===== config.mk =====
export PLATFORM = ihp-sg13g2
export DESIGN_NAME = serial_cmd_parser_flat
export DESIGN_NICKNAME = d
export VERILOG_FILES = /design/src/rtl/serial_cmd_pkg.sv /design/src/rtl/serial_cmd_parser_if.sv /design/src/rtl/serial_cmd_timeout.sv /design/src/rtl/serial_cmd_parser.sv /design/src/flat_wrapper.sv
export SDC_FILE = /design/constraint.sdc
export NUM_CORES = 1
export LEC_CHECK = 0
export BUFFER_PORTS_ARGS = -buffer_cell sg13g2_buf_2
export CAP_MARGIN = 10
export CORE_UTILIZATION = 50
export DETAILED_ROUTE_END_ITERATION = 10
export GPL_ROUTABILITY_DRIVEN = 0
export GPL_TIMING_DRIVEN = 0
export PLACE_DENSITY = 0.75
export SYNTH_ARGS = -nofsm -noshare
export SYNTH_HDL_FRONTEND = slang
export SYNTH_SLANG_ARGS = --single-unit

===== constraint.sdc =====
create_clock -name clk_i -period 1.7 [get_ports clk_i]
set_input_delay 0.17 -clock clk_i [delete_from_list [all_inputs] [get_ports clk_i]]
set_output_delay 0.17 -clock clk_i [all_outputs]
set_load 0.03 [all_outputs]

===== src/rtl/serial_cmd_pkg.sv =====
// Shared types and field widths for the serial command parser.
package serial_cmd_pkg;
    localparam int CMD_READ_BIT = 7;
    localparam int ADDR_W       = 6;
    localparam int LEN_W        = 8;

    typedef enum logic [2:0] {
        ST_IDLE,
        ST_GETLEN,
        ST_WRDATA,
        ST_RDFETCH,
        ST_RDCAPT,
        ST_RDSEND,
        ST_RDGAP
    } state_t;
endpackage


===== src/rtl/serial_cmd_parser_if.sv =====
// Byte FIFO handshake plus register-bus signals between parser and its environment.
interface serial_cmd_parser_if;
    import serial_cmd_pkg::*;

    logic              cmdfifo_rxf;
    logic [7:0]        cmdfifo_din;
    logic              cmdfifo_rd;
    logic              cmdfifo_txe;
    logic              cmdfifo_wr;
    logic [7:0]        cmdfifo_dout;
    logic [ADDR_W-1:0] reg_addr;
    logic [LEN_W-1:0]  reg_bytecnt;
    logic [7:0]        reg_datao;
    logic              reg_write;
    logic              reg_read;
    logic [7:0]        reg_datai;

    modport master (
        input  cmdfifo_rxf, cmdfifo_din, cmdfifo_txe, reg_datai,
        output cmdfifo_rd, cmdfifo_wr, cmdfifo_dout,
               reg_addr, reg_bytecnt, reg_datao, reg_write, reg_read
    );

    modport slave (
        output cmdfifo_rxf, cmdfifo_din, cmdfifo_txe, reg_datai,
        input  cmdfifo_rd, cmdfifo_wr, cmdfifo_dout,
               reg_addr, reg_bytecnt, reg_datao, reg_write, reg_read
    );
endinterface


===== src/rtl/serial_cmd_timeout.sv =====
// Inter-byte idle counter: clear has priority, terminal count pulses on the last allowed cycle.
module serial_cmd_timeout #(
    parameter int TIMEOUT_CYCLES = 1000000
) (
    input  logic clk_i,
    input  logic reset_i,
    input  logic i_clr,
    input  logic i_en,
    output logic o_tc
);
    localparam int CW = $clog2(TIMEOUT_CYCLES + 1);

    logic [CW-1:0] r_cnt;

    always_ff @(posedge clk_i or negedge reset_i) begin
        if (!reset_i) begin
            r_cnt <= '0;
        end else if (i_clr) begin
            r_cnt <= '0;
        end else if (i_en) begin
            r_cnt <= r_cnt + CW'(1);
        end
    end

    // A byte arriving in the terminal cycle clears the count, so it suppresses the abort.
    assign o_tc = i_en && !i_clr && (r_cnt == CW'(TIMEOUT_CYCLES - 1));
endmodule


===== src/rtl/serial_cmd_parser.sv =====
// Parses command/length/data packets from a byte FIFO into register writes, or
// streams register reads back out through the transmit FIFO.
module serial_cmd_parser
    import serial_cmd_pkg::*;
#(
    parameter int TIMEOUT_CYCLES = 1000000
) (
    input  logic                clk_i,
    input  logic                reset_i,
    serial_cmd_parser_if.master bus,
    output logic                busy_o,
    output logic                overrun_o,
    output logic                timeout_o
);
    state_t            r_state, w_next;
    logic [ADDR_W-1:0] r_addr;
    logic              r_rd_flag;
    logic [LEN_W-1:0]  r_len, r_bytecnt, w_wr_idx;
    logic [7:0]        r_datao, r_dout;
    logic              r_write, r_overrun;
    logic              w_accept, w_rd_state, w_tc, w_wr_last, w_rd_last;

    assign w_accept   = bus.cmdfifo_rxf && reset_i &&
                        (r_state inside {ST_IDLE, ST_GETLEN, ST_WRDATA});
    assign w_rd_state = r_state inside {ST_RDFETCH, ST_RDCAPT, ST_RDSEND, ST_RDGAP};
    // A write still in flight has not bumped bytecnt yet; count it so back-to-back bytes end on time.
    assign w_wr_idx   = r_bytecnt + LEN_W'(r_write);
    assign w_wr_last  = (w_wr_idx == r_len - LEN_W'(1));
    assign w_rd_last  = (r_bytecnt == r_len - LEN_W'(1));

    serial_cmd_timeout #(.TIMEOUT_CYCLES(TIMEOUT_CYCLES)) u_timeout (
        .clk_i   (clk_i),
        .reset_i (reset_i),
        .i_clr   (w_accept || (r_state == ST_IDLE)),
        .i_en    (r_state inside {ST_GETLEN, ST_WRDATA}),
        .o_tc    (w_tc)
    );

    always_ff @(posedge clk_i or negedge reset_i) begin
        if (!reset_i) begin
            r_state <= ST_IDLE;
        end else begin
            r_state <= w_next;
        end
    end

    always_comb begin
        w_next = r_state;
        case (r_state)
            ST_IDLE:    if (w_accept) w_next = ST_GETLEN;
            ST_GETLEN: begin
                if (w_accept) begin
                    if (bus.cmdfifo_din == 8'd0) w_next = ST_IDLE;
                    else if (r_rd_flag)          w_next = ST_RDFETCH;
                    else                         w_next = ST_WRDATA;
                end else if (w_tc) begin
                    w_next = ST_IDLE;
                end
            end
            ST_WRDATA: begin
                if (w_accept) begin
                    if (w_wr_last) w_next = ST_IDLE;
                end else if (w_tc) begin
                    w_next = ST_IDLE;
                end
            end
            ST_RDFETCH: w_next = ST_RDCAPT;
            ST_RDCAPT:  w_next = ST_RDSEND;
            ST_RDSEND:  if (bus.cmdfifo_txe) w_next = ST_RDGAP;
            ST_RDGAP:   w_next = w_rd_last ? ST_IDLE : ST_RDFETCH;
            default:    w_next = ST_IDLE;
        endcase
    end

    always_comb begin
        bus.cmdfifo_rd = w_accept;
        bus.reg_read   = (r_state == ST_RDFETCH);
        bus.cmdfifo_wr = (r_state == ST_RDSEND) && bus.cmdfifo_txe;
        timeout_o      = w_tc;
        busy_o         = (r_state != ST_IDLE);
    end

    always_ff @(posedge clk_i or negedge reset_i) begin
        if (!reset_i) begin
            r_addr    <= '0;
            r_rd_flag <= 1'b0;
            r_len     <= '0;
            r_bytecnt <= '0;
            r_datao   <= '0;
            r_write   <= 1'b0;
            r_dout    <= '0;
            r_overrun <= 1'b0;
        end else begin
            r_write <= 1'b0;
            if (r_write) r_bytecnt <= r_bytecnt + LEN_W'(1);
            if (bus.cmdfifo_rxf && w_rd_state) r_overrun <= 1'b1;
            case (r_state)
                ST_IDLE: if (w_accept) begin
                    r_addr    <= bus.cmdfifo_din[ADDR_W-1:0];
                    r_rd_flag <= bus.cmdfifo_din[CMD_READ_BIT];
                end
                ST_GETLEN: if (w_accept) begin
                    r_len     <= bus.cmdfifo_din;
                    r_bytecnt <= '0;
                end
                ST_WRDATA: if (w_accept) begin
                    r_datao <= bus.cmdfifo_din;
                    r_write <= 1'b1;
                end
                ST_RDCAPT: r_dout <= bus.reg_datai;
                ST_RDGAP:  if (!w_rd_last) r_bytecnt <= r_bytecnt + LEN_W'(1);
                default: ;
            endcase
        end
    end

    assign bus.reg_addr     = r_addr;
    assign bus.reg_bytecnt  = r_bytecnt;
    assign bus.reg_datao    = r_datao;
    assign bus.reg_write    = r_write;
    assign bus.cmdfifo_dout = r_dout;
    assign overrun_o        = r_overrun;
endmodule


===== src/flat_wrapper.sv =====
// flat-port wrapper written by rule: the top's interface ports become plain ports
module serial_cmd_parser_flat import serial_cmd_pkg::*;
#(
    parameter int TIMEOUT_CYCLES = 1000000
)
  (clk_i, reset_i, busy_o, overrun_o, timeout_o, bus_cmdfifo_rxf, bus_cmdfifo_din, bus_cmdfifo_txe, bus_reg_datai, bus_cmdfifo_rd, bus_cmdfifo_wr, bus_cmdfifo_dout, bus_reg_addr, bus_reg_bytecnt, bus_reg_datao, bus_reg_write, bus_reg_read);
  serial_cmd_parser_if bus_i ();
  input  logic clk_i;
  input  logic reset_i;
  output logic busy_o;
  output logic overrun_o;
  output logic timeout_o;
  input wire logic [$bits(bus_i.cmdfifo_rxf)-1:0] bus_cmdfifo_rxf;
  input wire logic [$bits(bus_i.cmdfifo_din)-1:0] bus_cmdfifo_din;
  input wire logic [$bits(bus_i.cmdfifo_txe)-1:0] bus_cmdfifo_txe;
  input wire logic [$bits(bus_i.reg_datai)-1:0] bus_reg_datai;
  output wire logic [$bits(bus_i.cmdfifo_rd)-1:0] bus_cmdfifo_rd;
  output wire logic [$bits(bus_i.cmdfifo_wr)-1:0] bus_cmdfifo_wr;
  output wire logic [$bits(bus_i.cmdfifo_dout)-1:0] bus_cmdfifo_dout;
  output wire logic [$bits(bus_i.reg_addr)-1:0] bus_reg_addr;
  output wire logic [$bits(bus_i.reg_bytecnt)-1:0] bus_reg_bytecnt;
  output wire logic [$bits(bus_i.reg_datao)-1:0] bus_reg_datao;
  output wire logic [$bits(bus_i.reg_write)-1:0] bus_reg_write;
  output wire logic [$bits(bus_i.reg_read)-1:0] bus_reg_read;
  assign bus_i.cmdfifo_rxf = bus_cmdfifo_rxf;
  assign bus_i.cmdfifo_din = bus_cmdfifo_din;
  assign bus_i.cmdfifo_txe = bus_cmdfifo_txe;
  assign bus_i.reg_datai = bus_reg_datai;
  assign bus_cmdfifo_rd = bus_i.cmdfifo_rd;
  assign bus_cmdfifo_wr = bus_i.cmdfifo_wr;
  assign bus_cmdfifo_dout = bus_i.cmdfifo_dout;
  assign bus_reg_addr = bus_i.reg_addr;
  assign bus_reg_bytecnt = bus_i.reg_bytecnt;
  assign bus_reg_datao = bus_i.reg_datao;
  assign bus_reg_write = bus_i.reg_write;
  assign bus_reg_read = bus_i.reg_read;
  serial_cmd_parser #(.TIMEOUT_CYCLES(TIMEOUT_CYCLES)) u_core (.clk_i(clk_i), .reset_i(reset_i), .bus(bus_i), .busy_o(busy_o), .overrun_o(overrun_o), .timeout_o(timeout_o));
endmodule

# Yosys cells after proc, flatten, opt, wreduce, memory -nomap -nowiden
# Index checks and enable logic that the tools add are counted.
# word_totals
word_cells	63
input_bits	20
reg_bits	64
# op_classes
reduce_logical	19
n_mux	18
n_addsub	4
eq_ne	12
# ops
cell	n
two-way mux 20 bit	2
two-way mux 8 bit	3
two-way mux 3 bit	7
case mux 3 bit (7 select lines)	1
adder 20 x 1 -> 20 bit, second input constant	1
equality test 20 bit, second input constant	1
equality test 8 bit	2
case mux 8 bit (2 select lines)	1
equality test 3 bit, second input constant	3
adder 8 x 1 -> 8 bit	1
adder 8 x 1 -> 8 bit, second input constant	1
logical NOT 8 bit	1
subtractor 8 x 1 -> 8 bit, second input constant	1
equality test 3 x 2 -> 1 bit, second input constant	2
logical AND 1 bit	6
AND reduction 2 bit	3
nonzero test 3 bit	2
nonzero test 2 bit	2
nonzero test 4 bit	1
equality test 3 x 1 -> 1 bit, second input constant	1
logical NOT 3 bit	1
two-way mux 1 bit	3
!= test 3 bit, second input constant	1
AND reduction 3 bit	1
other kinds (5)	5

# Depth between registers and ports, before layout
# Gate-level depths: netlist of run 1.
# depth
word_depth	10
depth_mapped	9

# Modules after synthesis
# Synthesis of run 1 repeated with hierarchy kept, for this count alone.
# unflattened
cells_unflattened	361
hier_area_um2	6468.3
# modules_own_cells
module	instances	cells_each	area_per_inst_um2
serial_cmd_parser	1	247	4539.6
serial_cmd_timeout	1	114	1928.7

# Worst setup path after synthesis of run 1
# OpenSTA, ideal clock, no wires.
# synth_path
kind	reg-to-reg
from	register u_core.r_bytecnt[1] (netlist: u_core.bus.reg_bytecnt[1])
to	register u_core.r_state[0]
arrival_ps	1377
setup_slack_ps	205
period_less_slack_ps	1495
stages_incl_launch_ff	10
t_required_ps	1582
setup_ps	118
path_buffers	2
path_cell_list	dfrbpq_1 buf_2 and4_1 buf_2 nand4_1 xor2_1 xor2_1 nor4_2 o21ai_1 mux2_1
# synth_via
elab_chain_cells	4
word_cells_on_any_way	7
classes_between	add/sub (1); eq/ne (3); mux (2); reduce/logical (1)
# synth_rtl
item	line	rtl
start, declared	serial_cmd_parser.sv:18	logic [LEN_W-1:0] r_len, r_bytecnt, w_wr_idx;
start signal, assigned	serial_cmd_parser.sv:95	if (r_write) r_bytecnt <= r_bytecnt + LEN_W'(1);
start signal, assigned	serial_cmd_parser.sv:111	ST_RDGAP: if (!w_rd_last) r_bytecnt <= r_bytecnt + LEN_W'(1);
adder 8 x 1 -> 8 bit	serial_cmd_parser.sv:27	assign w_wr_idx = r_bytecnt + LEN_W'(r_write);
equality test 8 bit	serial_cmd_parser.sv:28	assign w_wr_last = (w_wr_idx == r_len - LEN_W'(1));
!= test 3 bit (no line)	-	
AND reduction 3 bit (no line)	-	
end signal, assigned	serial_cmd_parser.sv:43	r_state <= w_next;
end, declared	serial_cmd_parser.sv:15	state_t r_state, w_next;
# Several ways; a longest one is shown, not always the timed one.
# A chain may end at the register's enable or synchronous reset.

# Final worst setup path of run 1
# Ends and elaborated chain as after synthesis.

==> flow_metrics.tcl, run 1 <==
set metrics [dict create \
    total_leakage_power_uw 0.342 \
    crit_arrival_ns 1.82 \
    ir_drop_mv 12.8 \
    dr.pass1.iters 4 \
    crit_chain "buf_2, buf_2, and4_1, buf_2, nand4_1, xor2_1, xor2_1, nor4_2, o21ai_1, mux2_1" \
    synth_area_per_cell_um2 18.4 \
    fp.dieH_um 146 \
    finClkSkew_ns 0.00421 \
    overflow 0 \
    critPathLaunchType "register" \
    min_from "bus_cmdfifo_din[7]" \
    boundaryPins 57 \
    ant_nets 0 \
    max_cap_viol_count 0 \
    grt_max_degree 17 \
    synth_common_cells "64 x dfrbpq_1, 36 x mux2_1, 34 x nor2_1" \
    cts_sinks 64 \
    cellPowerDensity_nw_per_um2 824 \
    hold_viol_final 0 \
    syn2layout_area_growth_pct 18.9 \
    fin_nets 460 \
    diodes 0 \
    dr.max_layer_used "Metal5" \
    synthTopCellsByArea "dfrbpq_1 51%, mux2_1 11%, xnor2_1 5.4%" \
    yosys_warnings 1 \
    status "finished with violations" \
    finalSetupViolations 0 \
    period_share_pct 94.5 \
    cts_tree "built" \
    ys.flop_type "dfrbpq_1" \
    grt_usage_pct 7.61 \
    clkTransAtPathRegs_ns 0.03 \
    wl_metal3_mm 5.02 \
    drv_fanout 1 \
    slew_headroom_pct 71.1 \
    die_w_um 146 \
    synth.net_count 358 \
    r2r_slack_ns 0.09 \
    cts_hold_buf 0 \
    netlist_area_um2 6210 \
    end_kind "register" \
    critPathBufInv 3 \
    route.detailed.drc 0 \
    yosysSeqAreaShare_pct 50.5 \
    syn_inst 338 \
    placement_rows 29 \
    max_stage_delay_ns 0.18 \
    ys_ff_latch 64 \
    nWellTaps 0 \
    metal2Wirelength_mm 5.91 \
    grt_pass1_vias 2890 \
    place_hpwl_mm 8.61 \
    vias 2718 \
    period_needed_ns 1.61 \
    drive_gt1_share_pct 22.4 \
    clockBufferDepth 2 \
    clock_latency_ns 0.33 \
    fill_cells 635 \
    reg2regPathDepth 10 \
    routed_via_density 6.21 \
    cpMostUsedCell "buf_2" \
    route.metal4.wl_um 331 \
    max_freq_mhz 622 \
    die_area_um2 21400 \
    crit_type "reg2reg" \
    io_buffers 56 \
    synth.top_cell.area_share_pct 50.5 \
    hold-path-endpoint "u_core.r_len[7]$_DFFE_PN0P_" \
    path_max_fanout 8 \
    initial_core_util_pct 51.1 \
    placedCellCount 415 \
    r2r-start "u_core.bus.reg_bytecnt[1]$_DFF_PN0_" \
    ys_types 31 \
    register_area_um2 3140 \
    h-tree-depth 4 \
    required_ns 1.91 \
    dr.first_iter.drc_count 146 \
    cts_buffers 17 \
    routed_wl_mm 11.3 \
    worstMarginPinSlew_ns 0.724 \
    cts_root_buffer "buf_4" \
    violations "max-fanout violations" \
    reg2reg_to "u_core.r_state[0]$_DFFE_PN0P_" \
    yosysMostFrequentCell "dfrbpq_1" \
    crit_slowest_cell "dfrbpq_1" \
    yosysTopAreaCell "dfrbpq_1" \
    antenna_found_initial 0 \
    hold_class "in2reg" \
    power_uw 6080 \
    cp_top_family "simple AND/OR/NAND/NOR gates" \
    whs_path_depth 3 \
    grt_pass1_wl_mm 18.3 \
    multiInputGateArea_um2 2900 \
    drv_slew 0 \
    fin_cells 438 \
    worstSetupPathDepth 10 \
    core_um2 12200 \
    wire_per_inst_um 25.7 \
]
==> state kept, by name, summed over array words and instances (netlist names) <==
register,flops
u_core.u_timeout.r_cnt,20
u_core.bus.cmdfifo_dout,8
u_core.bus.reg_bytecnt,8
u_core.bus.reg_datao,8
u_core.r_len,8
u_core.bus.reg_addr,6
u_core.r_state,3
u_core.bus.reg_write,1
u_core.overrun_o,1
u_core.r_rd_flag,1
==> final cells by class <==
| cell class | count | share of cell area, % |
|---|---|---|
| Clock buffer | 17 | 5.31 |
| Timing Repair Buffer | 83 | 9.96 |
| Multi-Input combinational cell | 248 | 39.4 |
| Sequential cell | 64 | 42.5 |
| Buffer | 13 | 1.85 |
| Inverter | 13 | 0.984 |
==> logic make-up after synthesis <==
| kind of cell | share of synthesized area (%) |
|---|---|
| and+or+nand+nor | 21.3 |
| xor gates and xnor gates | 8.42 |
| AOI/OAI and AO/OA | 5.99 |
| DFF | 50.5 |
| buffers and inverters | 3.25 |
| muxes | 10.5 |
==> worst max-delay path by stage <==
stage | to | startpoint | slack (ns)
after CTS | timeout_o | u_core.r_state[1]$_DFFE_PN0P_ | 0.003
after detailed placement | u_core.r_len[5]$_DFFE_PN0P_ | reset_i | -0.44
after global routing | timeout_o | u_core.r_state[0]$_DFFE_PN0P_ | -0.02
after floorplan | u_core.r_state[0]$_DFFE_PN0P_ | u_core.bus.reg_bytecnt[1]$_DFF_PN0_ | 0.20
after global placement | u_core.bus.reg_addr[2]$_DFFE_PN0P_ | reset_i | -0.53
final | u_core.r_state[0]$_DFFE_PN0P_ | u_core.bus.reg_bytecnt[1]$_DFF_PN0_ | 0.09
==> report_power, final <==
part / internal (uW) / switching [uW]
clock: 707 / 404
combinational: 923 / 1100
sequential: 2710 / 240
total: 4340 / 1740
==> metal layers <==
| layer | global-route usage [%] | vias to the layer above |
|---|---|---|
| Metal1 | - | 1425 |
| Metal4 | 0 | 2 |
| Metal5 | 0 | - |
| Metal2 | 19.6 | 1236 |
| Metal3 | 11.8 | 55 |
==> per-stage QoR <==
| stage | setup TNS, ns | hold slack (ns) | utilization [%] | cell area, um2 | setup WS, ns |
|---|---|---|---|---|---|
| floorplan | 0 | 0.266 | - | 6210 | 0.205 |
| global placement | -13.61 | 0.273 | 55.2 | 6710 | -0.533 |
| detailed placement | -8.41 | 0.294 | 56.5 | 6870 | -0.444 |
| CTS | 0 | 0.0187 | 60.0 | 7300 | 0.00305 |
| global route | -0.0171 | 0.00221 | 60.7 | 7380 | -0.0171 |
| finish | 0 | 0.0248 | 60.7 | 7380 | 0.0933 |
==> cells in the final DEF (no fill, tap or decap), types with 9 or more instances in the layout <==
cell	Yosys	routed
xnor2_1	23	23
a21oi_1	11	9
nand3_1	12	12
nor2_1	34	34
mux2_1	36	36
buf_1	7	26
dfrbpq_1	64	64
inv_1	13	12
xor2_1	13	13
buf_8	1	17
nand2_1	25	25
o21ai_1	13	13
nor3_1	12	12
buf_2	3	63
==> worst register-to-register path, stage delays in order (launching register included) <==
cell,delay (ns)
dfrbpq_1,0.18
buf_2,0.08
buf_2,0.12
and4_1,0.17
buf_2,0.12
nand4_1,0.14
xor2_1,0.14
xor2_1,0.13
nor4_2,0.17
o21ai_1,0.11
mux2_1,0.14
==> repair_timing <==
action,CTS,global route
resized for setup,6,11
pin swaps,3,7
setup endpoints to repair,13,15
setup buffers,2,5
No activity file was read; power rests on OpenSTA's default activity.
==> run 2, diff against run 1 <==
Clock period 1.7 ns to 1.9 ns, I/O delays scaled along.
==> run 2 against run 1 <==
The flow still finishes with violations (max-fanout violations); count of clock-buffer cells in the layout did not move; design area shrank 1.1%; sequential share of layout area increased by 0.49 points; non-clock buffer count fell by 6; critical path depth decreased by 1; sequential power shrank 11%; register-to-register slack improved by 0.04 ns; fmax fell by 9.1%; worst setup slack gained 0.039 ns; critical path type unchanged; largest cell class unchanged.
==> flow_metrics.tcl, run 2 (synthesized netlist as in run 1, its figures left out) <==
set metrics [dict create \
    h-tree-depth 4 \
    placedCellCount 415 \
    core_um2 12200 \
    fin_nets 454 \
    syn2layout_area_growth_pct 17.5 \
    fp.dieH_um 146 \
    clock_latency_ns 0.33 \
    largest-register "u_core.u_timeout.r_cnt" \
    die_w_um 146 \
    place_hpwl_mm 8.61 \
    ant_nets 0 \
    multiInputGateArea_um2 2900 \
    cts_sinks 64 \
    dr.first_iter.drc_count 128 \
    grt_usage_pct 7.56 \
    antenna_found_initial 0 \
    initial_core_util_pct 51.1 \
    max_cap_viol_count 0 \
    cellPowerDensity_nw_per_um2 738 \
    post-route-util_pct 60.0 \
    clockBufferDepth 2 \
    drv_slew 0 \
    wl_metal3_mm 5.03 \
    final_cell_mix "64 x dfrbpq_1, 63 x buf_2, 36 x mux2_1" \
    ir_drop_mv 11.4 \
    path_max_fanout 8 \
    drive_gt1_share_pct 21.1 \
    io_buffers 56 \
    critPathLaunchType "register" \
    max_freq_mhz 566 \
    cts_buffers 17 \
    cts_hold_buf 0 \
    worstMarginPinSlew_ns 0.713 \
    required_ns 2.11 \
    route.metal4.wl_um 278 \
    cts_resized 0 \
    fill_cells 642 \
    layout_commonest_cell "dfrbpq_1" \
    metal2Wirelength_mm 5.80 \
    finalSetupViolations 0 \
    dr.pass1.iters 4 \
    end_kind "register" \
    period_needed_ns 1.77 \
    wire_per_inst_um 25.7 \
    crit_arrival_ns 1.98 \
    hold_viol_final 0 \
    hold_ws_ns 0.0474 \
    slew_headroom_pct 71.6 \
    route.detailed.drc 0 \
    drv_fanout 1 \
    post-cts-setup-buffer-count 0 \
    violations "max-fanout violations" \
    fin_cells 432 \
    die_area_um2 21400 \
    power_uw 5380 \
    setup_ws_ns 0.132 \
    routed_via_density 6.23 \
    diodes 0 \
    placement_rows 29 \
    routed_wl_mm 11.1 \
    grt_max_degree 17 \
    status "finished with violations" \
    nWellTaps 0 \
    boundaryPins 57 \
    grt_pass1_wl_mm 18.2 \
    crit_type "reg2reg" \
    finClkSkew_ns 0.00386 \
    grt_pass1_vias 2877 \
    rsz0062_at_grt "false" \
    cts_root_buffer "buf_4" \
    overflow 0 \
    hold_class "in2reg" \
    place_ws_ns -0.264 \
    vias 2691 \
    total_leakage_power_uw 0.345 \
    period_share_pct 93.0 \
    register_area_um2 3140 \
    cts_tree "built" \
    largest_reg_flops 20 \
    clkTransAtPathRegs_ns 0.03 \
]
run 2: cell count changes in the layout (fill, tap and decap cells not counted), sizes merged:
cell / change
buf: -6
run 2: area by class of cell:
class,instances,share of cell area (%)
inverters,13,0.970
multi-input cells,248,39.7
flip-flops and latches,64,43.0
repair buffers,77,9.16
plain buffers,13,1.79
clock buffers,17,5.37
run 2: per-layer routing:
layer   global-route usage (%)  vias to the layer above  part of all wire (%)
Metal5                       0                        -                     0
Metal4                       0                        0                   2.5
Metal3                    11.8                       47                    45
Metal2                    19.3                     1229                    52
Metal1                       -                     1415                     -
run 2: final timing paths:
check | slack (ns) | depth (start not counted) | to | startpoint
worst max register to register | 0.13 | 9 | u_core.r_state[0]$_DFFE_PN0P_ | u_core.r_len[0]$_DFFE_PN0P_
worst min-delay path | 0.05 | 3 | u_core.r_len[7]$_DFFE_PN0P_ | bus_cmdfifo_din[7]
max in group asynchronous | 1.12 | 4 | u_core.bus.reg_bytecnt[7]$_DFF_PN0_ | reset_i
worst min register to register | 0.30 | 1 | u_core.overrun_o$_DFFE_PN0P_ | u_core.overrun_o$_DFFE_PN0P_
worst max-delay path | 0.13 | 9 | u_core.r_state[0]$_DFFE_PN0P_ | u_core.r_len[0]$_DFFE_PN0P_
min in group asynchronous | 0.27 | 2 | u_core.bus.reg_bytecnt[6]$_DFF_PN0_ | reset_i
run 2: worst max-delay path, cell delays in order, from the launching register on:
cell and delay, ns:
dfrbpq_1 0.18, buf_8 0.08, buf_1 0.14, nor4_2 0.29, xnor2_1 0.23, and4_1 0.20
a221oi_1 0.09, nor4_2 0.20, o21ai_1 0.11, mux2_1 0.14
run 2: per-stage QoR:
stage / instance area, um2 / TNS [ns]
floorplan: 6210 / 0
global placement: 6710 / -6.17
detailed placement: 6870 / -3.39
CTS: 7260 / 0
global route: 7290 / 0
finish: 7290 / 0
run 2: power breakdown:
group / switching, uW / total (uW) / internal [uW]
combinational: 962 / 1750 / 788
sequential: 216 / 2640 / 2420
clock: 359 / 992 / 633
==> run 3, diff against run 2 <==
Settings changed: CELL_PAD_IN_SITES_DETAIL_PLACEMENT set to 0, CELL_PAD_IN_SITES_GLOBAL_PLACEMENT set to 2, CORE_UTILIZATION 50 to 42, PLACE_DENSITY 0.75 to unset, PLACE_DENSITY_LB_ADDON set to 0.1.
==> run 3 against run 2 <==
The flow still finishes with violations (max-fanout violations); die area grew 14%; count of clock-buffer cells in the layout is the same; routed wire length grew 3.7%; clock power is essentially flat; fmax grew 3.8%; combinational power is essentially flat; sequential cell count is the same; critical path type unchanged.
==> flow_metrics.tcl, run 3 (synthesized netlist as in run 1, its figures left out) <==
set metrics [dict create \
    drv_slew 0 \
    finalSetupViolations 0 \
    violations "max-fanout violations" \
    nWellTaps 0 \
    antenna_found_initial 0 \
    clockBufferDepth 2 \
    hold_viol_final 0 \
    grt_max_degree 17 \
    path_max_fanout 8 \
    status "finished with violations" \
    rsz0062_at_grt "false" \
    largest-register "u_core.u_timeout.r_cnt" \
    clkTransAtPathRegs_ns 0.03 \
    grt_pass1_vias 2938 \
    reg2reg_to "u_core.r_len[6]$_DFFE_PN0P_" \
    r2r_slack_ns 0.20 \
    period_needed_ns 1.70 \
    ant_nets 0 \
    crit_end "u_core.r_len[6]$_DFFE_PN0P_" \
    dr.pass1.iters 4 \
    critPathLaunchType "register" \
    vias 2646 \
    die_w_um 157 \
    crit_chain "buf_4, buf_1, inv_1, nor2_1, nor2b_1, buf_1, buf_1, buf_1, buf_2, mux2_1" \
    critPathBufInv 7 \
    drv_fanout 1 \
    register_area_um2 3140 \
    crit_arrival_ns 1.91 \
    initial_core_util_pct 43.8 \
    dr.first_iter.drc_count 138 \
    required_ns 2.11 \
    worstMarginPinSlew_ns 0.639 \
    place_hpwl_mm 8.80 \
    metal2Wirelength_mm 5.75 \
    routed_via_density 6.07 \
    place_ws_ns -0.259 \
    worstSetupPathDepth 10 \
    fin_cells 436 \
    max_cap_viol_count 0 \
    hold_class "in2reg" \
    cts_buffers 17 \
    largest_reg_flops 20 \
    placement_rows 31 \
    core_um2 14200 \
    setup_ws_ns 0.198 \
    fin_nets 458 \
    power_uw 5420 \
    max_stage_delay_ns 0.20 \
    overflow 0 \
    cp_top_family "buffers and inverters" \
    cts_root_buffer "buf_4" \
    drive_gt1_share_pct 21.1 \
    grt_pass1_wl_mm 18.8 \
    route.metal4.wl_um 99 \
    grt_usage_pct 6.88 \
    r2r-start "u_core.r_state[0]$_DFFE_PN0P_" \
    ir_drop_mv 7.63 \
    final_cell_mix "64 x buf_2, 64 x dfrbpq_1, 36 x mux2_1" \
    fill_cells 825 \
    end_kind "register" \
    syn2layout_area_growth_pct 18.0 \
    crit_slowest_cell "buf_1" \
    io_buffers 56 \
    placedCellCount 416 \
    reg2regPathDepth 10 \
    crit_type "reg2reg" \
    total_leakage_power_uw 0.464 \
    fp.dieH_um 157 \
    period_share_pct 89.6 \
    h-tree-depth 4 \
    cpMostUsedCell "buf_1" \
    clock_latency_ns 0.33 \
    cts_tree "built" \
    routed_wl_mm 11.5 \
    boundaryPins 57 \
    wire_per_inst_um 26.4 \
    wl_metal3_mm 5.67 \
    cellPowerDensity_nw_per_um2 741 \
    slew_headroom_pct 74.5 \
    die_area_um2 24500 \
    diodes 0 \
    max_freq_mhz 587 \
    finClkSkew_ns 0.00763 \
    crit_start "u_core.r_state[0]$_DFFE_PN0P_" \
    route.detailed.drc 0 \
    multiInputGateArea_um2 2900 \
    cts_sinks 64 \
]
[run 3: cell type report]
type | count | share of cell area, %
clock buffers | 17 | 5.35
multi-input cells | 248 | 39.5
inverters | 13 | 0.966
flip-flops and latches | 64 | 42.8
repair buffers | 81 | 9.54
plain buffers | 13 | 1.78
[run 3: layer usage]
layer	track usage, %	vias up	part of all wire (%)
Metal5	0	-	0
Metal4	0	0	0.86
Metal1	-	1424	-
Metal2	16.2	1201	50
Metal3	11.8	21	49
[run 3: what timing repair did]
action / CTS / global route
gates resized for setup: 2 / 6
setup buffers: 0 / 3
endpoints found under the setup margin: 3 / 14
hold buffers: 0 / 0
pin swaps: 0 / 5
[run 3: stage by stage]
| stage | utilization, % | hold slack, ns | setup TNS, ns | area [um2] |
|---|---|---|---|---|
| detailed placement | 48.5 | 0.281 | -2.18 | 6870 |
| CTS | 51.4 | 0.0337 | 0 | 7280 |
| finish | 51.7 | 0.0496 | 0 | 7320 |
| global placement | 47.4 | 0.274 | -7.14 | 6710 |
| floorplan | - | 0.286 | 0 | 6210 |
| global route | 51.7 | 0.00422 | 0 | 7320 |
[run 3: worst min-delay path by stage]
stage	start	to	cells past startpoint
2_1_floorplan	reset_i	u_core.bus.cmdfifo_dout[0]$_DFFE_PN0P_	0
5_1_grt	bus_reg_datai[0]	u_core.bus.cmdfifo_dout[0]$_DFFE_PN0P_	2
6_report	bus_cmdfifo_din[7]	u_core.r_len[7]$_DFFE_PN0P_	3
4_1_cts	bus_reg_datai[7]	u_core.bus.cmdfifo_dout[7]$_DFFE_PN0P_	2
3_3_place_gp	u_core.overrun_o$_DFFE_PN0P_	u_core.overrun_o$_DFFE_PN0P_	1
3_5_place_dp	u_core.overrun_o$_DFFE_PN0P_	u_core.overrun_o$_DFFE_PN0P_	1
[run 3: tightest hold or removal path, stage by stage]
cell and delay [ns]:
buf_2 0.08, nand2_1 0.04, o21ai_1 0.04
[run 3: power by group]
part           internal (uW)  switching [uW]
combinational            803             967
sequential              2420             219
clock                    633             379
